[src/rtl/sprite_anim_pkg.sv]
// Shared types, default geometry/timing constants and address helpers for the
// sprite animation controller (mirroring is enabled by defining SPRITE_MIRROR_EN).
package sprite_anim_pkg;

    typedef enum logic [1:0] {
        S_IDLE = 2'd0,
        S_JUMP = 2'd1,
        S_LAND = 2'd2
    } anim_state_t;

    localparam int unsigned DEF_SPRITE_W    = 64;
    localparam int unsigned DEF_SPRITE_H    = 64;
    localparam int unsigned DEF_NUM_FRAMES  = 4;
    localparam int unsigned DEF_FRAME_TICKS = 6;
    localparam int unsigned DEF_LAND_TICKS  = 8;
    localparam int unsigned DEF_ADDR_W      = 14;

    // Frames are stored back-to-back, so a frame's base is its index shifted
    // past the per-frame pixel bits.
    function automatic logic [31:0] frame_base_addr(input logic [31:0] fidx,
                                                    input int unsigned pix_shift);
        frame_base_addr = fidx << pix_shift;
    endfunction

endpackage

[src/rtl/sprite_addr_gen.sv]
// Box test, optional horizontal mirroring (SPRITE_MIRROR_EN) and ROM address
// composition, registered with one cycle of latency.
module sprite_addr_gen
    import sprite_anim_pkg::*;
#(
    parameter int unsigned SPRITE_W   = DEF_SPRITE_W,
    parameter int unsigned SPRITE_H   = DEF_SPRITE_H,
    parameter int unsigned NUM_FRAMES = DEF_NUM_FRAMES,
    parameter int unsigned ADDR_W     = DEF_ADDR_W,
    parameter int unsigned FI_W       = (NUM_FRAMES > 1) ? $clog2(NUM_FRAMES) : 1
) (
    input  logic              vga_clk,
    input  logic              reset_n,
    input  logic              frame_tick,
    input  logic              facing_left,
    input  logic [9:0]        DrawX,
    input  logic [9:0]        DrawY,
    input  logic [9:0]        pos_x,
    input  logic [9:0]        pos_y,
    input  logic [FI_W-1:0]   frame_idx,
    output logic [ADDR_W-1:0] rom_address,
    output logic              sprite_on
);

    localparam int unsigned LX_W = $clog2(SPRITE_W);
    localparam int unsigned LY_W = $clog2(SPRITE_H);

    logic [10:0]       right_s;
    logic [10:0]       bottom_s;
    logic              in_box_s;
    logic [LX_W-1:0]   lx_s;
    logic [LX_W-1:0]   lx_m_s;
    logic [LY_W-1:0]   ly_s;
    logic [31:0]       addr_full_s;
    logic [ADDR_W-1:0] rom_address_q;
    logic              sprite_on_q;

    // 11-bit edges let a sprite hanging off the right/bottom clip rather than wrap
    assign right_s  = {1'b0, pos_x} + 11'(SPRITE_W);
    assign bottom_s = {1'b0, pos_y} + 11'(SPRITE_H);
    assign in_box_s = ({1'b0, DrawX} >= {1'b0, pos_x}) && ({1'b0, DrawX} < right_s) &&
                      ({1'b0, DrawY} >= {1'b0, pos_y}) && ({1'b0, DrawY} < bottom_s);

    assign lx_s = LX_W'(DrawX - pos_x);
    assign ly_s = LY_W'(DrawY - pos_y);

`ifdef SPRITE_MIRROR_EN
    logic mirror_q;

    // Sample the facing direction only at frame boundaries so a frame never flips mid-scan.
    always_ff @(posedge vga_clk or negedge reset_n) begin
        if (!reset_n) begin
            mirror_q <= 1'b0;
        end else if (frame_tick) begin
            mirror_q <= facing_left;
        end else begin
            mirror_q <= mirror_q;
        end
    end

    assign lx_m_s = mirror_q ? (LX_W'(SPRITE_W - 1) - lx_s) : lx_s;
`else
    logic unused_mirror_s;
    assign unused_mirror_s = facing_left ^ frame_tick;
    assign lx_m_s          = lx_s;
`endif

    // Compose {frame, ly, lx}; outside the box only the frame base remains.
    always_comb begin
        addr_full_s = frame_base_addr(32'(frame_idx), LX_W + LY_W);
        if (in_box_s) begin
            addr_full_s = addr_full_s | 32'({ly_s, lx_m_s});
        end else begin
            addr_full_s = addr_full_s;
        end
    end

    // Output register feeding the ROM (which samples on the falling edge).
    always_ff @(posedge vga_clk or negedge reset_n) begin
        if (!reset_n) begin
            rom_address_q <= '0;
            sprite_on_q   <= 1'b0;
        end else begin
            rom_address_q <= addr_full_s[ADDR_W-1:0];
            sprite_on_q   <= in_box_s;
        end
    end

    assign rom_address = rom_address_q;
    assign sprite_on   = sprite_on_q;

endmodule

[src/rtl/sprite_anim_ctrl.sv]
// Jump animation sequencer plus sprite ROM address generator; define
// SPRITE_MIRROR_EN to honour facing_left.
module sprite_anim_ctrl
    import sprite_anim_pkg::*;
#(
    parameter int unsigned SPRITE_W    = DEF_SPRITE_W,
    parameter int unsigned SPRITE_H    = DEF_SPRITE_H,
    parameter int unsigned NUM_FRAMES  = DEF_NUM_FRAMES,
    parameter int unsigned FRAME_TICKS = DEF_FRAME_TICKS,
    parameter int unsigned LAND_TICKS  = DEF_LAND_TICKS,
    parameter int unsigned ADDR_W      = DEF_ADDR_W,
    parameter int unsigned FI_W        = (NUM_FRAMES > 1) ? $clog2(NUM_FRAMES) : 1
) (
    input  logic              vga_clk,
    input  logic              reset_n,
    input  logic              frame_tick,
    input  logic              jump_req,
    input  logic [9:0]        DrawX,
    input  logic [9:0]        DrawY,
    input  logic [9:0]        pos_x,
    input  logic [9:0]        pos_y,
    input  logic              facing_left,
    output logic [ADDR_W-1:0] rom_address,
    output logic              sprite_on,
    output logic [FI_W-1:0]   frame_idx,
    output logic              busy
);

    localparam int unsigned MAX_TICKS = (FRAME_TICKS > LAND_TICKS) ? FRAME_TICKS : LAND_TICKS;
    localparam int unsigned TC_W      = (MAX_TICKS > 1) ? $clog2(MAX_TICKS) : 1;

    anim_state_t     state_q;
    logic [FI_W-1:0] frame_idx_q;
    logic [TC_W-1:0] tick_cnt_q;
    logic            busy_q;

    // Animation FSM; every change is gated by frame_tick so displayed frames never tear.
    always_ff @(posedge vga_clk or negedge reset_n) begin
        if (!reset_n) begin
            state_q     <= S_IDLE;
            frame_idx_q <= '0;
            tick_cnt_q  <= '0;
            busy_q      <= 1'b0;
        end else if (frame_tick) begin
            case (state_q)
                S_IDLE: begin
                    tick_cnt_q <= '0;
                    if (jump_req) begin
                        state_q     <= S_JUMP;
                        frame_idx_q <= FI_W'(1);
                        busy_q      <= 1'b1;
                    end else begin
                        frame_idx_q <= '0;
                        busy_q      <= 1'b0;
                    end
                end
                S_JUMP: begin
                    if (tick_cnt_q == TC_W'(FRAME_TICKS - 1)) begin
                        tick_cnt_q <= '0;
                        if (frame_idx_q < FI_W'(NUM_FRAMES - 1)) begin
                            frame_idx_q <= frame_idx_q + FI_W'(1);
                        end else begin
                            state_q <= S_LAND;
                        end
                    end else begin
                        tick_cnt_q <= tick_cnt_q + TC_W'(1);
                    end
                end
                S_LAND: begin
                    if (tick_cnt_q == TC_W'(LAND_TICKS - 1)) begin
                        state_q     <= S_IDLE;
                        frame_idx_q <= '0;
                        tick_cnt_q  <= '0;
                        busy_q      <= 1'b0;
                    end else begin
                        tick_cnt_q <= tick_cnt_q + TC_W'(1);
                    end
                end
                default: begin
                    state_q     <= S_IDLE;
                    frame_idx_q <= '0;
                    tick_cnt_q  <= '0;
                    busy_q      <= 1'b0;
                end
            endcase
        end else begin
            state_q <= state_q;
        end
    end

    assign frame_idx = frame_idx_q;
    assign busy      = busy_q;

    sprite_addr_gen #(
        .SPRITE_W   (SPRITE_W),
        .SPRITE_H   (SPRITE_H),
        .NUM_FRAMES (NUM_FRAMES),
        .ADDR_W     (ADDR_W),
        .FI_W       (FI_W)
    ) u_addr_gen (
        .vga_clk     (vga_clk),
        .reset_n     (reset_n),
        .frame_tick  (frame_tick),
        .facing_left (facing_left),
        .DrawX       (DrawX),
        .DrawY       (DrawY),
        .pos_x       (pos_x),
        .pos_y       (pos_y),
        .frame_idx   (frame_idx_q),
        .rom_address (rom_address),
        .sprite_on   (sprite_on)
    );

endmodule

[config.mk]
export PLATFORM = asap7
export DESIGN_NAME = sprite_anim_ctrl
export DESIGN_NICKNAME = d
export VERILOG_FILES = /design/src/rtl/sprite_anim_pkg.sv /design/src/rtl/sprite_addr_gen.sv /design/src/rtl/sprite_anim_ctrl.sv
export SDC_FILE = /design/constraint.sdc
export NUM_CORES = 1
export LEC_CHECK = 0
export BUFFER_PORTS_ARGS = -buffer_cell BUFx2_ASAP7_75t_R
export CORE_UTILIZATION = 36
export CORNER = TC
export CTS_BUF_LIST = BUFx4_ASAP7_75t_R BUFx8_ASAP7_75t_R
export CTS_CLUSTER_DIAMETER = 40
export DETAILED_ROUTE_END_ITERATION = 8
export GPL_TIMING_DRIVEN = 0
export HOLD_SLACK_MARGIN = 5.0
export PLACE_DENSITY_LB_ADDON = 0.25
export SLEW_MARGIN = 30
export SYNTH_ARGS = -nofsm -noshare
export SYNTH_HDL_FRONTEND = slang
export SYNTH_SLANG_ARGS = --single-unit
[constraint.sdc]
# times in ps, capacitances in fF
create_clock -name vga_clk -period 900 [get_ports vga_clk]
set_input_delay 180 -clock vga_clk [delete_from_list [all_inputs] [get_ports vga_clk]]
set_output_delay 180 -clock vga_clk [all_outputs]
set_load 0.5 [all_outputs]
==> results.sh, run 1 <==
export IMPL_instances_no_fill=389
export IMPL_hold_violations=0
export IMPL_port_buffers=59
export IMPL_cts_hold_buf=0
export IMPL_synth_seq_cells=23
export IMPL_synthDistinctLibCells=40
export IMPL_grt_pass1_wl_microns=915
export IMPL_core_rowCount=33
export IMPL_avgRoutedWirePerCell_microns=1.37
export IMPL_worstMarginPinSlew_ps=95.8
export IMPL_endpoint_kind="flip-flop"
export IMPL_syn_mean_instance_area_sq_um=0.126
export IMPL_ios=63
export IMPL_yosys_warnings=1
export IMPL_h_tree_depth=1
export IMPL_via_per_inst=5.69
export IMPL_rsz0062_at_grt="no"
export IMPL_drc=0
export IMPL_gp_congestion=0.530
export IMPL_drt_wl_total_microns=533
export IMPL_critPathMaxFanout=10
export IMPL_slew_viol_final=0
export IMPL_grt_max_degree=24
export IMPL_max_freq_mhz=2200
export IMPL_critPathRequiredTime_ps=937
export IMPL_hp_class="reg -> reg"
export IMPL_vias=2212
export IMPL_crit_arrival_ps=493
export IMPL_die_area_sq_um=124
export IMPL_grt_pass1_vias=2246
export IMPL_die_y_microns=11.1
export IMPL_fillCellCount=449
export IMPL_drive_gt1_share_pct=46.7
export IMPL_nets=372
export IMPL_p_leak_uw=0.0254
export IMPL_placedCellCount=385
export IMPL_cts_resized=0
export IMPL_cts_buffer_depth=2
export IMPL_clk_pin_slew_ps=25
export IMPL_drt_initial_drc_count=66
export IMPL_setup_viol=0
export IMPL_cp_slowest_cell="AND4x2"
export IMPL_grt_usage_pct=5.57
export IMPL_seq_area_frac_synth_pct=29.0
export IMPL_path_cells="BUFx2 -> INVx1 -> AND2x2 -> FAx1 -> INVx1 -> FAx1 -> MAJx2 -> MAJx2 -> AOI21x1 -> OR4x1 -> AND4x2 -> BUFx6f -> AND3x2"
export IMPL_synth_cells=238
export IMPL_grt_overflow=0
export IMPL_area_growth_pct=25.2
export IMPL_placed_area_sq_um=37.3
export IMPL_outcome="finished, final reports clean"
export IMPL_die_x_microns=11.1
export IMPL_core_area_sq_um=80.8
export IMPL_finalClockSkew_ps=2.85
export IMPL_root_buffer="BUFx4"
export IMPL_initial_core_util_pct=37.2
export IMPL_tns_ps=0
export IMPL_cts_buffers=3
export IMPL_antenna_left=0
export IMPL_dp_hpwl_microns=471
export IMPL_cts_setup_buffers=0
export IMPL_firstDrtPassIters=4
export IMPL_drv_cap=0
export IMPL_cts_tree="built"
export IMPL_syn_area_sq_um=30.1
export IMPL_ir_worst_vdd_v=0.00104
export IMPL_relSlewSlack_pct=70.1
export IMPL_pwr_density_cell_nw_per_um2=3130
export IMPL_cpPeakStageDelay_ps=40
export IMPL_path_class="in -> reg"
export IMPL_diodes=0
export IMPL_start_kind="primary input"
export IMPL_final_period_utilization_pct=50.6
export IMPL_clk_latency_ps=54
export IMPL_finalCriticalPeriod_ps=455
export IMPL_fin_area_sq_um=37.7
export IMPL_cts_sinks=23
## cell usage after synthesis
cell          n  area share, %
INVx1        56            8.1
BUFx2         4           0.97
AOI211x1      1           0.58
OR2x2         2           0.58
DFFASRHQNx1  23             29
OAI22x1       1           0.48
OA222x2       1           0.58
MAJx2         8            3.5
AO32x1        1           0.39
AO22x1        4            1.7
OA211x2       7            2.7
OAI21x1       8            3.1
FAx1          3            2.0
AO221x1       5            2.4
NAND2x1       8            2.3
NAND2x2       1           0.48
AOI22x1       2           0.97
AND2x2       15            4.4
XOR2x2        9            4.8
BUFx6f        2           0.97
OR4x1         2           0.68
AND4x2        1           0.39
AND5x1        1           0.39
XNOR2x2      15            8.0
AO31x2        1           0.78
TIEHIx1       1           0.15
AOI221x1      1           0.68
OA31x2        1           0.73
OR3x1         7            2.0
OA33x2        1           0.48
AO21x1        7            2.0
OA22x2        2           0.97
XNOR2x1       1           0.58
AND3x2        9            3.1
OA21x2        7            2.4
MAJx3         2           0.97
NOR2x1        4            1.2
AOI21x1       2           0.78
AND3x1        9            2.6
AND4x1        3            1.0
## final timing paths
kind / startpoint / to / slack (ps) / cells after the start
worst min-delay path: busy / busy / 57 / 1
min in group asynchronous: reset_n / u_addr_gen.rom_address[12] / 135 / 1
worst max-delay path: DrawY[0] / u_addr_gen.rom_address[2] / 445 / 13
worst max register to register: state_q[0] / state_q[0] / 640 / 6
max in group asynchronous: reset_n / tick_cnt_q[2] / 740 / 1
worst min register to register: busy / busy / 57 / 1
## state kept, by name, summed over array words and instances, names as in the netlist
name and flops:
busy 1, u_addr_gen.rom_address 14, tick_cnt_q 3, state_q 2
u_addr_gen.sprite_on 1, frame_idx 2
## where the power goes
part	internal, uW	switching (uW)	total, uW
clock	6.61	9.58	16.2
sequential	31.9	7.11	39.0
combinational	34.1	28.5	62.7
## area by class of cell
| class | count | area [sq um] | share of cell area [%] |
|---|---|---|---|
| sequential | 23 | 8.72 | 23.2 |
| timing repair buffer | 59 | 4.30 | 11.4 |
| clock inverter | 1 | 0.0875 | 0.232 |
| tie | 23 | 1.01 | 2.67 |
| clock buffer | 3 | 0.306 | 0.813 |
| tap | 66 | 1.92 | 5.11 |
| multi-input combinational | 152 | 18.3 | 48.5 |
| inverter | 56 | 2.45 | 6.50 |
| buffer | 6 | 0.583 | 1.55 |
## placed cells by master, fill, tap and decap left out, drive strengths merged, types with 2 or more instances in the layout
| master | Yosys | layout |
|---|---|---|
| AND2 | 15 | 15 |
| OA211 | 7 | 7 |
| NOR2 | 4 | 4 |
| AO22 | 4 | 4 |
| XNOR2 | 16 | 16 |
| INV | 56 | 57 |
| OR4 | 2 | 2 |
| OR2 | 2 | 2 |
| NAND2 | 9 | 9 |
| FA | 3 | 3 |
| OA22 | 2 | 2 |
| OAI21 | 8 | 8 |
| OA21 | 7 | 7 |
| OR3 | 7 | 7 |
| AND3 | 18 | 18 |
| XOR2 | 9 | 9 |
| MAJ | 10 | 10 |
| AOI21 | 2 | 2 |
| AND4 | 4 | 4 |
| AOI22 | 2 | 2 |
| TIEHI | 1 | 23 |
| DFFASRHQN | 23 | 23 |
| AO21 | 7 | 7 |
| AO221 | 5 | 5 |
| BUF | 6 | 68 |
## metal layers
layer / wire [microns] / vias to the layer above / global-route usage, %
M1: - / 930 / -
M2: 210 / 1153 / 12.1
M3: 250 / 100 / 11.0
M4: 46 / 29 / 1.96
M5: 26 / 0 / 2.07
M6: 0 / 0 / 0
M7: 0 / - / 0
## critical path, delay by kind of cell
kind | cells | cell delay (ps)
buf+inv | 4 | 71
fa+ha+maj | 4 | 120
compound gates | 1 | 12
simple gates | 4 | 107
## cell families (layout without fill, tap and decap cells)
kind of cell | Yosys count | count (layout) | share of synthesized area [%]
AOI/OAI and AO/OA | 52 | 52 | 21.8
other | 1 | 23 | 0.145
xor gates and xnor gates | 25 | 25 | 13.4
adders and majority gates | 13 | 13 | 6.50
DFF | 23 | 23 | 29.0
buffers and inverters | 62 | 125 | 10.1
and+or+nand+nor | 62 | 62 | 19.1
## through the flow
step | hold slack [ps] | total power (uW) | setup WS (ps) | util, %
3_5_place_dp | 57.9 | 103 | 386 | 46.1
4_1_cts | 56.9 | 119 | 443 | 46.6
2_1_floorplan | 54.7 | 87.7 | 427 | -
6_report | 57.4 | 118 | 445 | 46.6
3_3_place_gp | 56.7 | 102 | 388 | 46.1
5_1_grt | 58.9 | 123 | 431 | 46.6
Note: power is estimated with default switching activity, not from simulation.
==> inputs of run 2 (changes only) <==
--- a/config.mk
+++ b/config.mk
@@ -5,6 +5,7 @@
 export SDC_FILE = /design/constraint.sdc
 export NUM_CORES = 1
 export LEC_CHECK = 0
+export ABC_AREA = 1
 export BUFFER_PORTS_ARGS = -buffer_cell BUFx2_ASAP7_75t_R
 export CORE_UTILIZATION = 36
 export CORNER = TC
==> constraint.sdc (replaced) <==
# times in ps, capacitances in fF
create_clock -name vga_clk -period 450 [get_ports vga_clk]
set_input_delay 90 -clock vga_clk [delete_from_list [all_inputs] [get_ports vga_clk]]
set_output_delay 90 -clock vga_clk [all_outputs]
set_load 0.5 [all_outputs]
==> run 2 against run 1 <==
  * Via count down 0.54%
  * Wire length fell by 4.3%
  * Core utilization decreased by 1.3 points
  * Combinational power increased by 110%
  * Critical endpoint is now u_addr_gen.rom_address[0]
  * Critical path depth did not move
  * Sequential cell count unchanged
  * Highest routed layer unchanged
==> results.sh, run 2 <==
export IMPL_outcome="finished, final reports clean"
export IMPL_initial_core_util_pct=37.2
export IMPL_r2r_end="frame_idx[1]"
export IMPL_layout_commonest_cell="INVx1"
export IMPL_yosys_warnings=1
export IMPL_slew_viol_final=0
export IMPL_cts_resized=0
export IMPL_finalCriticalPeriod_ps=317
export IMPL_diodes=0
export IMPL_hp_class="in -> async"
export IMPL_hold_violations=0
export IMPL_dp_hpwl_microns=473
export IMPL_grt_pass1_vias=2320
export IMPL_fin_area_sq_um=41.1
export IMPL_largest_reg_flops=14
export IMPL_critPathRequiredTime_ps=498
export IMPL_port_buffers=55
export IMPL_drt_initial_drc_count=40
export IMPL_area_growth_pct=21.9
export IMPL_fillCellCount=516
export IMPL_die_x_microns=11.7
export IMPL_async_flop_share_pct=100
export IMPL_setup_viol=0
export IMPL_wl_m2_microns=199
export IMPL_start_kind="primary input"
export IMPL_antenna_left=0
export IMPL_yosys_top_cells_count="INVx1 (63), NOR2x1 (39), NAND2x1 (24)"
export IMPL_crit_arrival_ps=365
export IMPL_core_area_sq_um=90.8
export IMPL_drt_wl_total_microns=510
export IMPL_critPathMaxFanout=10
export IMPL_nets=406
export IMPL_synth_cells=276
export IMPL_cts_hold_buf=0
export IMPL_worst_hold_slack_ps=45.7
export IMPL_avgRoutedWirePerCell_microns=1.19
export IMPL_via_per_inst=5.15
export IMPL_r2r_slack_ps=175
export IMPL_cp_endpoint="u_addr_gen.rom_address[0]"
export IMPL_rsz0062_at_grt="no"
export IMPL_placed_area_sq_um=40.8
export IMPL_cts_buffer_depth=2
export IMPL_h_tree_depth=1
export IMPL_firstDrtPassIters=3
export IMPL_grt_usage_pct=4.95
export IMPL_ff2ff_path_depth=7
export IMPL_drc=0
export IMPL_cts_sinks=23
export IMPL_relSlewSlack_pct=68.9
export IMPL_clk_latency_ps=53
export IMPL_cts_tree="built"
export IMPL_ys_flop_type="DFFASRHQNx1"
export IMPL_ir_worst_vdd_v=0.00257
export IMPL_cts_buffers=3
export IMPL_grt_max_degree=24
export IMPL_crit_start="pos_y[0]"
export IMPL_synthDistinctLibCells=32
export IMPL_synthTopCellsByArea="DFFASRHQNx1 (26%), NOR2x1 (10%), INVx1 (8.2%), XNOR2x2 (7.1%), XOR2x2 (7.1%)"
export IMPL_syn_area_sq_um=33.8
export IMPL_yosys_area_top_type="DFFASRHQNx1"
export IMPL_p_leak_uw=0.0264
export IMPL_finalClockSkew_ps=2.75
export IMPL_grt_pass1_wl_microns=921
export IMPL_dr_wl_m4_microns=35
export IMPL_synth_seq_cells=23
export IMPL_final_period_utilization_pct=70.5
export IMPL_clk_pin_slew_ps=24
export IMPL_endpoint_kind="flip-flop"
export IMPL_die_y_microns=11.7
export IMPL_dr_max_layer_used="M5"
export IMPL_cts_setup_buffers=0
export IMPL_syn_mean_instance_area_sq_um=0.122
export IMPL_layout_common_cells="INVx1 (63), BUFx2 (58), NOR2x1 (39), NAND2x1 (24)"
export IMPL_vias=2200
export IMPL_drv_cap=0
export IMPL_synth_top_area_share_pct=25.8
export IMPL_gp_congestion=0.499
export IMPL_wl_m3_microns=246
export IMPL_seq_area_frac_synth_pct=25.8
export IMPL_path_class="in -> reg"
export IMPL_root_buffer="BUFx4"
export IMPL_worstMarginPinSlew_ps=99.5
export IMPL_reg2reg_from="state_q[1]"
export IMPL_grt_overflow=0
export IMPL_drive_gt1_share_pct=31.7
export IMPL_core_rowCount=35
export IMPL_max_freq_mhz=3150
export IMPL_ios=63
export IMPL_die_area_sq_um=136
export IMPL_tns_ps=0
export IMPL_synth_most_common_cell="INVx1"
export IMPL_pwr_density_cell_nw_per_um2=5720
run 2: cell type report:
| cell class | count | area [sq um] | area share (%) |
|---|---|---|---|
| well taps | 70 | 2.04 | 4.96 |
| clock buffers | 3 | 0.306 | 0.744 |
| clock inverters | 1 | 0.0583 | 0.142 |
| flip-flops and latches | 23 | 8.72 | 21.2 |
| inverters | 63 | 2.76 | 6.70 |
| tie cells | 23 | 1.01 | 2.45 |
| plain buffers | 10 | 1.30 | 3.15 |
| multi-input cells | 179 | 20.9 | 50.9 |
| repair buffers | 55 | 4.01 | 9.75 |
run 2: how the worst min path moves through the flow:
stage                  from  cells after the start  slack (ps)                          to
2_1_floorplan  frame_idx[1]                      1          59  u_addr_gen.rom_address[13]
3_3_place_gp   frame_idx[1]                      1          63  u_addr_gen.rom_address[13]
3_5_place_dp   frame_idx[1]                      1          63  u_addr_gen.rom_address[13]
4_1_cts             reset_n                      1          49   u_addr_gen.rom_address[7]
5_1_grt             reset_n                      1          49                        busy
6_report            reset_n                      1          46               tick_cnt_q[1]
run 2: per-layer routing:
metal  vias up  track usage, %
M2        1120            10.7
M5           0            1.81
M6           0               0
M3          86            10.2
M7           -               0
M4          32            1.39
M1         962               -
run 2: critical path: stages:
cell and delay (ps):
BUFx2 17, INVx1 10, NOR2x1 13, FAx1 34, INVx1 21, FAx1 35
NAND2x1 14, AO21x1 28, OAI21x1 16, NAND2x1 14, NAND2x2 24, BUFx12f 27
NOR3x1 15
run 2: cells by family after synthesis:
| group | after synthesis | synth area share [%] |
|---|---|---|
| and+or+nand+nor | 100 | 30.4 |
| buffers and inverters | 73 | 12.0 |
| AOI/OAI and AO/OA | 42 | 13.7 |
| xor gates and xnor gates | 32 | 15.3 |
| DFF | 23 | 25.8 |
| adders and majority gates | 5 | 2.59 |
| other | 1 | 0.130 |
run 2: through the flow:
stage / setup slack [ps] / std cells / util (%) / power [uW]
after floorplan: 113 / 298 / - / 180
after global placement: 71.5 / 423 / 44.9 / 206
after detailed placement: 69.1 / 423 / 44.9 / 207
after CTS: 127 / 427 / 45.3 / 237
after global routing: 115 / 427 / 45.3 / 246
final: 133 / 427 / 45.3 / 235
run 2: power breakdown:
group          total [uW]  internal (uW)  switching (uW)
sequential           71.2           60.6            10.5
clock                31.1           12.7            18.3
combinational         133           64.4            68.7
total                 235            138            97.6
==> inputs of run 3 (changes only) <==
==> constraint.sdc (replaced) <==
# times in ps, capacitances in fF
create_clock -name vga_clk -period 270 [get_ports vga_clk]
set_input_delay 54 -clock vga_clk [delete_from_list [all_inputs] [get_ports vga_clk]]
set_output_delay 54 -clock vga_clk [all_outputs]
set_load 0.5 [all_outputs]
==> run 3 against run 2 <==
  * Total power grew 72%
  * Global-route usage barely moved
  * Core utilization up 1.3 points
  * First-iteration DRC count shrank 55%
  * Clock power increased by 66%
  * Sequential power up 64%
  * Setup slack got worse by 120 ps
  * Highest routed layer unchanged
  * Wire length increased by 2.2%
  * Final cell count increased by 2.3%
==> results.sh, run 3 (synthesized netlist as in run 2, its figures left out) <==
export IMPL_cp_slowest_cell="FAx1"
export IMPL_core_area_sq_um=90.8
export IMPL_hp_class="in -> async"
export IMPL_initial_core_util_pct=37.2
export IMPL_worstMarginPinSlew_ps=100
export IMPL_core_rowCount=35
export IMPL_pwr_density_cell_nw_per_um2=9550
export IMPL_p_clk_share_pct=12.7
export IMPL_wl_m3_microns=249
export IMPL_start_kind="primary input"
export IMPL_rsz0062_at_grt="no"
export IMPL_wl_m2_microns=198
export IMPL_gp_congestion=0.500
export IMPL_cts_sinks=23
export IMPL_critPathRequiredTime_ps=318
export IMPL_setup_viol=0
export IMPL_die_x_microns=11.7
export IMPL_diodes=0
export IMPL_vias=2259
export IMPL_via_per_inst=5.17
export IMPL_endpoint_kind="flip-flop"
export IMPL_dp_hpwl_microns=471
export IMPL_p_sw_uw=165
export IMPL_p_total_uw=405
export IMPL_intPower_uw=239
export IMPL_avgRoutedWirePerCell_microns=1.19
export IMPL_h_tree_depth=1
export IMPL_firstDrtPassIters=2
export IMPL_die_area_sq_um=136
export IMPL_path_cells="BUFx6f -> INVx8 -> NOR2x2 -> FAx1 -> INVx1 -> FAx1 -> NAND2x1 -> AO21x1 -> OAI21x1 -> NAND2x1 -> NAND2x2 -> BUFx6f -> NOR3x1"
export IMPL_clk_latency_ps=53
export IMPL_tns_ps=0
export IMPL_dr_wl_m4_microns=42
export IMPL_path_class="in -> reg"
export IMPL_combPwrFrac_pct=58.4
export IMPL_largest_reg_flops=14
export IMPL_swShare_pct=40.8
export IMPL_layout_commonest_cell="INVx1"
export IMPL_finalClockSkew_ps=2.43
export IMPL_hold_violations=0
export IMPL_p_leak_uw=0.0281
export IMPL_finalCriticalPeriod_ps=256
export IMPL_outcome="finished, final reports clean"
export IMPL_slew_viol_final=0
export IMPL_drv_cap=0
export IMPL_drt_wl_total_microns=521
export IMPL_nets=416
export IMPL_critPathMaxFanout=5
export IMPL_cts_buffers=3
export IMPL_final_period_utilization_pct=94.7
export IMPL_seqPwrFrac_pct=28.8
export IMPL_layout_common_cells="INVx1 (62), BUFx2 (57), NOR2x1 (38), NAND2x1 (24)"
export IMPL_cts_buffer_depth=2
export IMPL_max_freq_mhz=3910
export IMPL_drt_initial_drc_count=18
export IMPL_port_buffers=55
export IMPL_grt_pass1_vias=2364
export IMPL_root_buffer="BUFx4"
export IMPL_area_growth_pct=25.5
export IMPL_cts_tree="built"
export IMPL_die_y_microns=11.7
export IMPL_grt_overflow=0
export IMPL_grt_max_degree=24
export IMPL_drive_gt1_share_pct=34.1
export IMPL_relSlewSlack_pct=68.7
export IMPL_clk_pin_slew_ps=24
export IMPL_cpPeakStageDelay_ps=32
export IMPL_antenna_left=0
export IMPL_ios=63
export IMPL_drc=0
export IMPL_ir_worst_vdd_v=0.00408
export IMPL_crit_arrival_ps=303
export IMPL_fillCellCount=508
export IMPL_grt_usage_pct=4.98
export IMPL_grt_pass1_wl_microns=918
run 3: repair_timing:
| item | CTS | global route |
|---|---|---|
| gates resized for setup | 3 | 2 |
| hold buffers | 0 | 0 |
| setup endpoints to repair | 14 | 13 |
| setup buffers | 6 | 3 |
| gates cloned | 1 | 0 |
| pin swaps | 6 | 11 |
run 3: worst paths after layout:
path / cells after the start / slack, ps / from / end
max in group asynchronous: 1 / 234 / reset_n / u_addr_gen.rom_address[8]
worst max register to register: 7 / 14 / state_q[0] / frame_idx[1]
min in group vga_clk: 3 / 34 / pos_x[0] / u_addr_gen.rom_address[0]
worst min-delay path: 1 / 11 / reset_n / tick_cnt_q[1]
worst min register to register: 1 / 63 / frame_idx[1] / u_addr_gen.rom_address[13]
worst max-delay path: 13 / 14 / pos_y[0] / u_addr_gen.rom_address[3]
run 3: final cells by class:
cell class | instances | area (sq um) | share of cell area (%)
tie cells | 23 | 1.01 | 2.38
plain buffers | 10 | 1.30 | 3.06
inverters | 63 | 2.86 | 6.75
multi-input cells | 179 | 21.0 | 49.6
clock buffers | 3 | 0.306 | 0.723
clock inverters | 1 | 0.0583 | 0.138
well taps | 70 | 2.04 | 4.82
flip-flops and latches | 23 | 8.72 | 20.6
repair buffers | 65 | 5.07 | 12.0
run 3: routing by layer:
metal	vias up	GRT usage [%]	share of wire (%)
M1	982	-	-
M3	88	9.92	48
M7	-	0	0
M5	0	1.96	6.0
M2	1158	10.6	38
M6	0	0	0
M4	31	1.89	8.1
run 3: through the flow:
stage / cell area (sq um) / setup slack, ps / hold WS, ps / util [%] / instances
detailed placement: 40.9 / -84.6 / 64.0 / 45.1 / 423
finish: 42.4 / 14.3 / 11.3 / 46.6 / 437
floorplan: 34.9 / -29.6 / 32.8 / - / 298
CTS: 42.0 / 1.39 / 12.4 / 46.3 / 434
global route: 42.4 / 1.44 / 12.3 / 46.6 / 437
global placement: 40.9 / -85.1 / 62.5 / 45.1 / 423
run 3: critical path: cells and delay by family:
| family | cells | cell delay (ps) |
|---|---|---|
| buffers and inverters | 4 | 70 |
| and+or+nand+nor | 5 | 73 |
| AOI/OAI and AO/OA | 2 | 42 |
| adders and majority gates | 2 | 61 |
run 3: power by group through the flow:
stage	clock [uW]	combinational (uW)	sequential, uW
5_1_grt	55.4	250	118
3_3_place_gp	0	223	121
6_report	51.6	236	117
3_5_place_dp	0	225	121
2_1_floorplan	0	182	119
4_1_cts	52.6	236	117
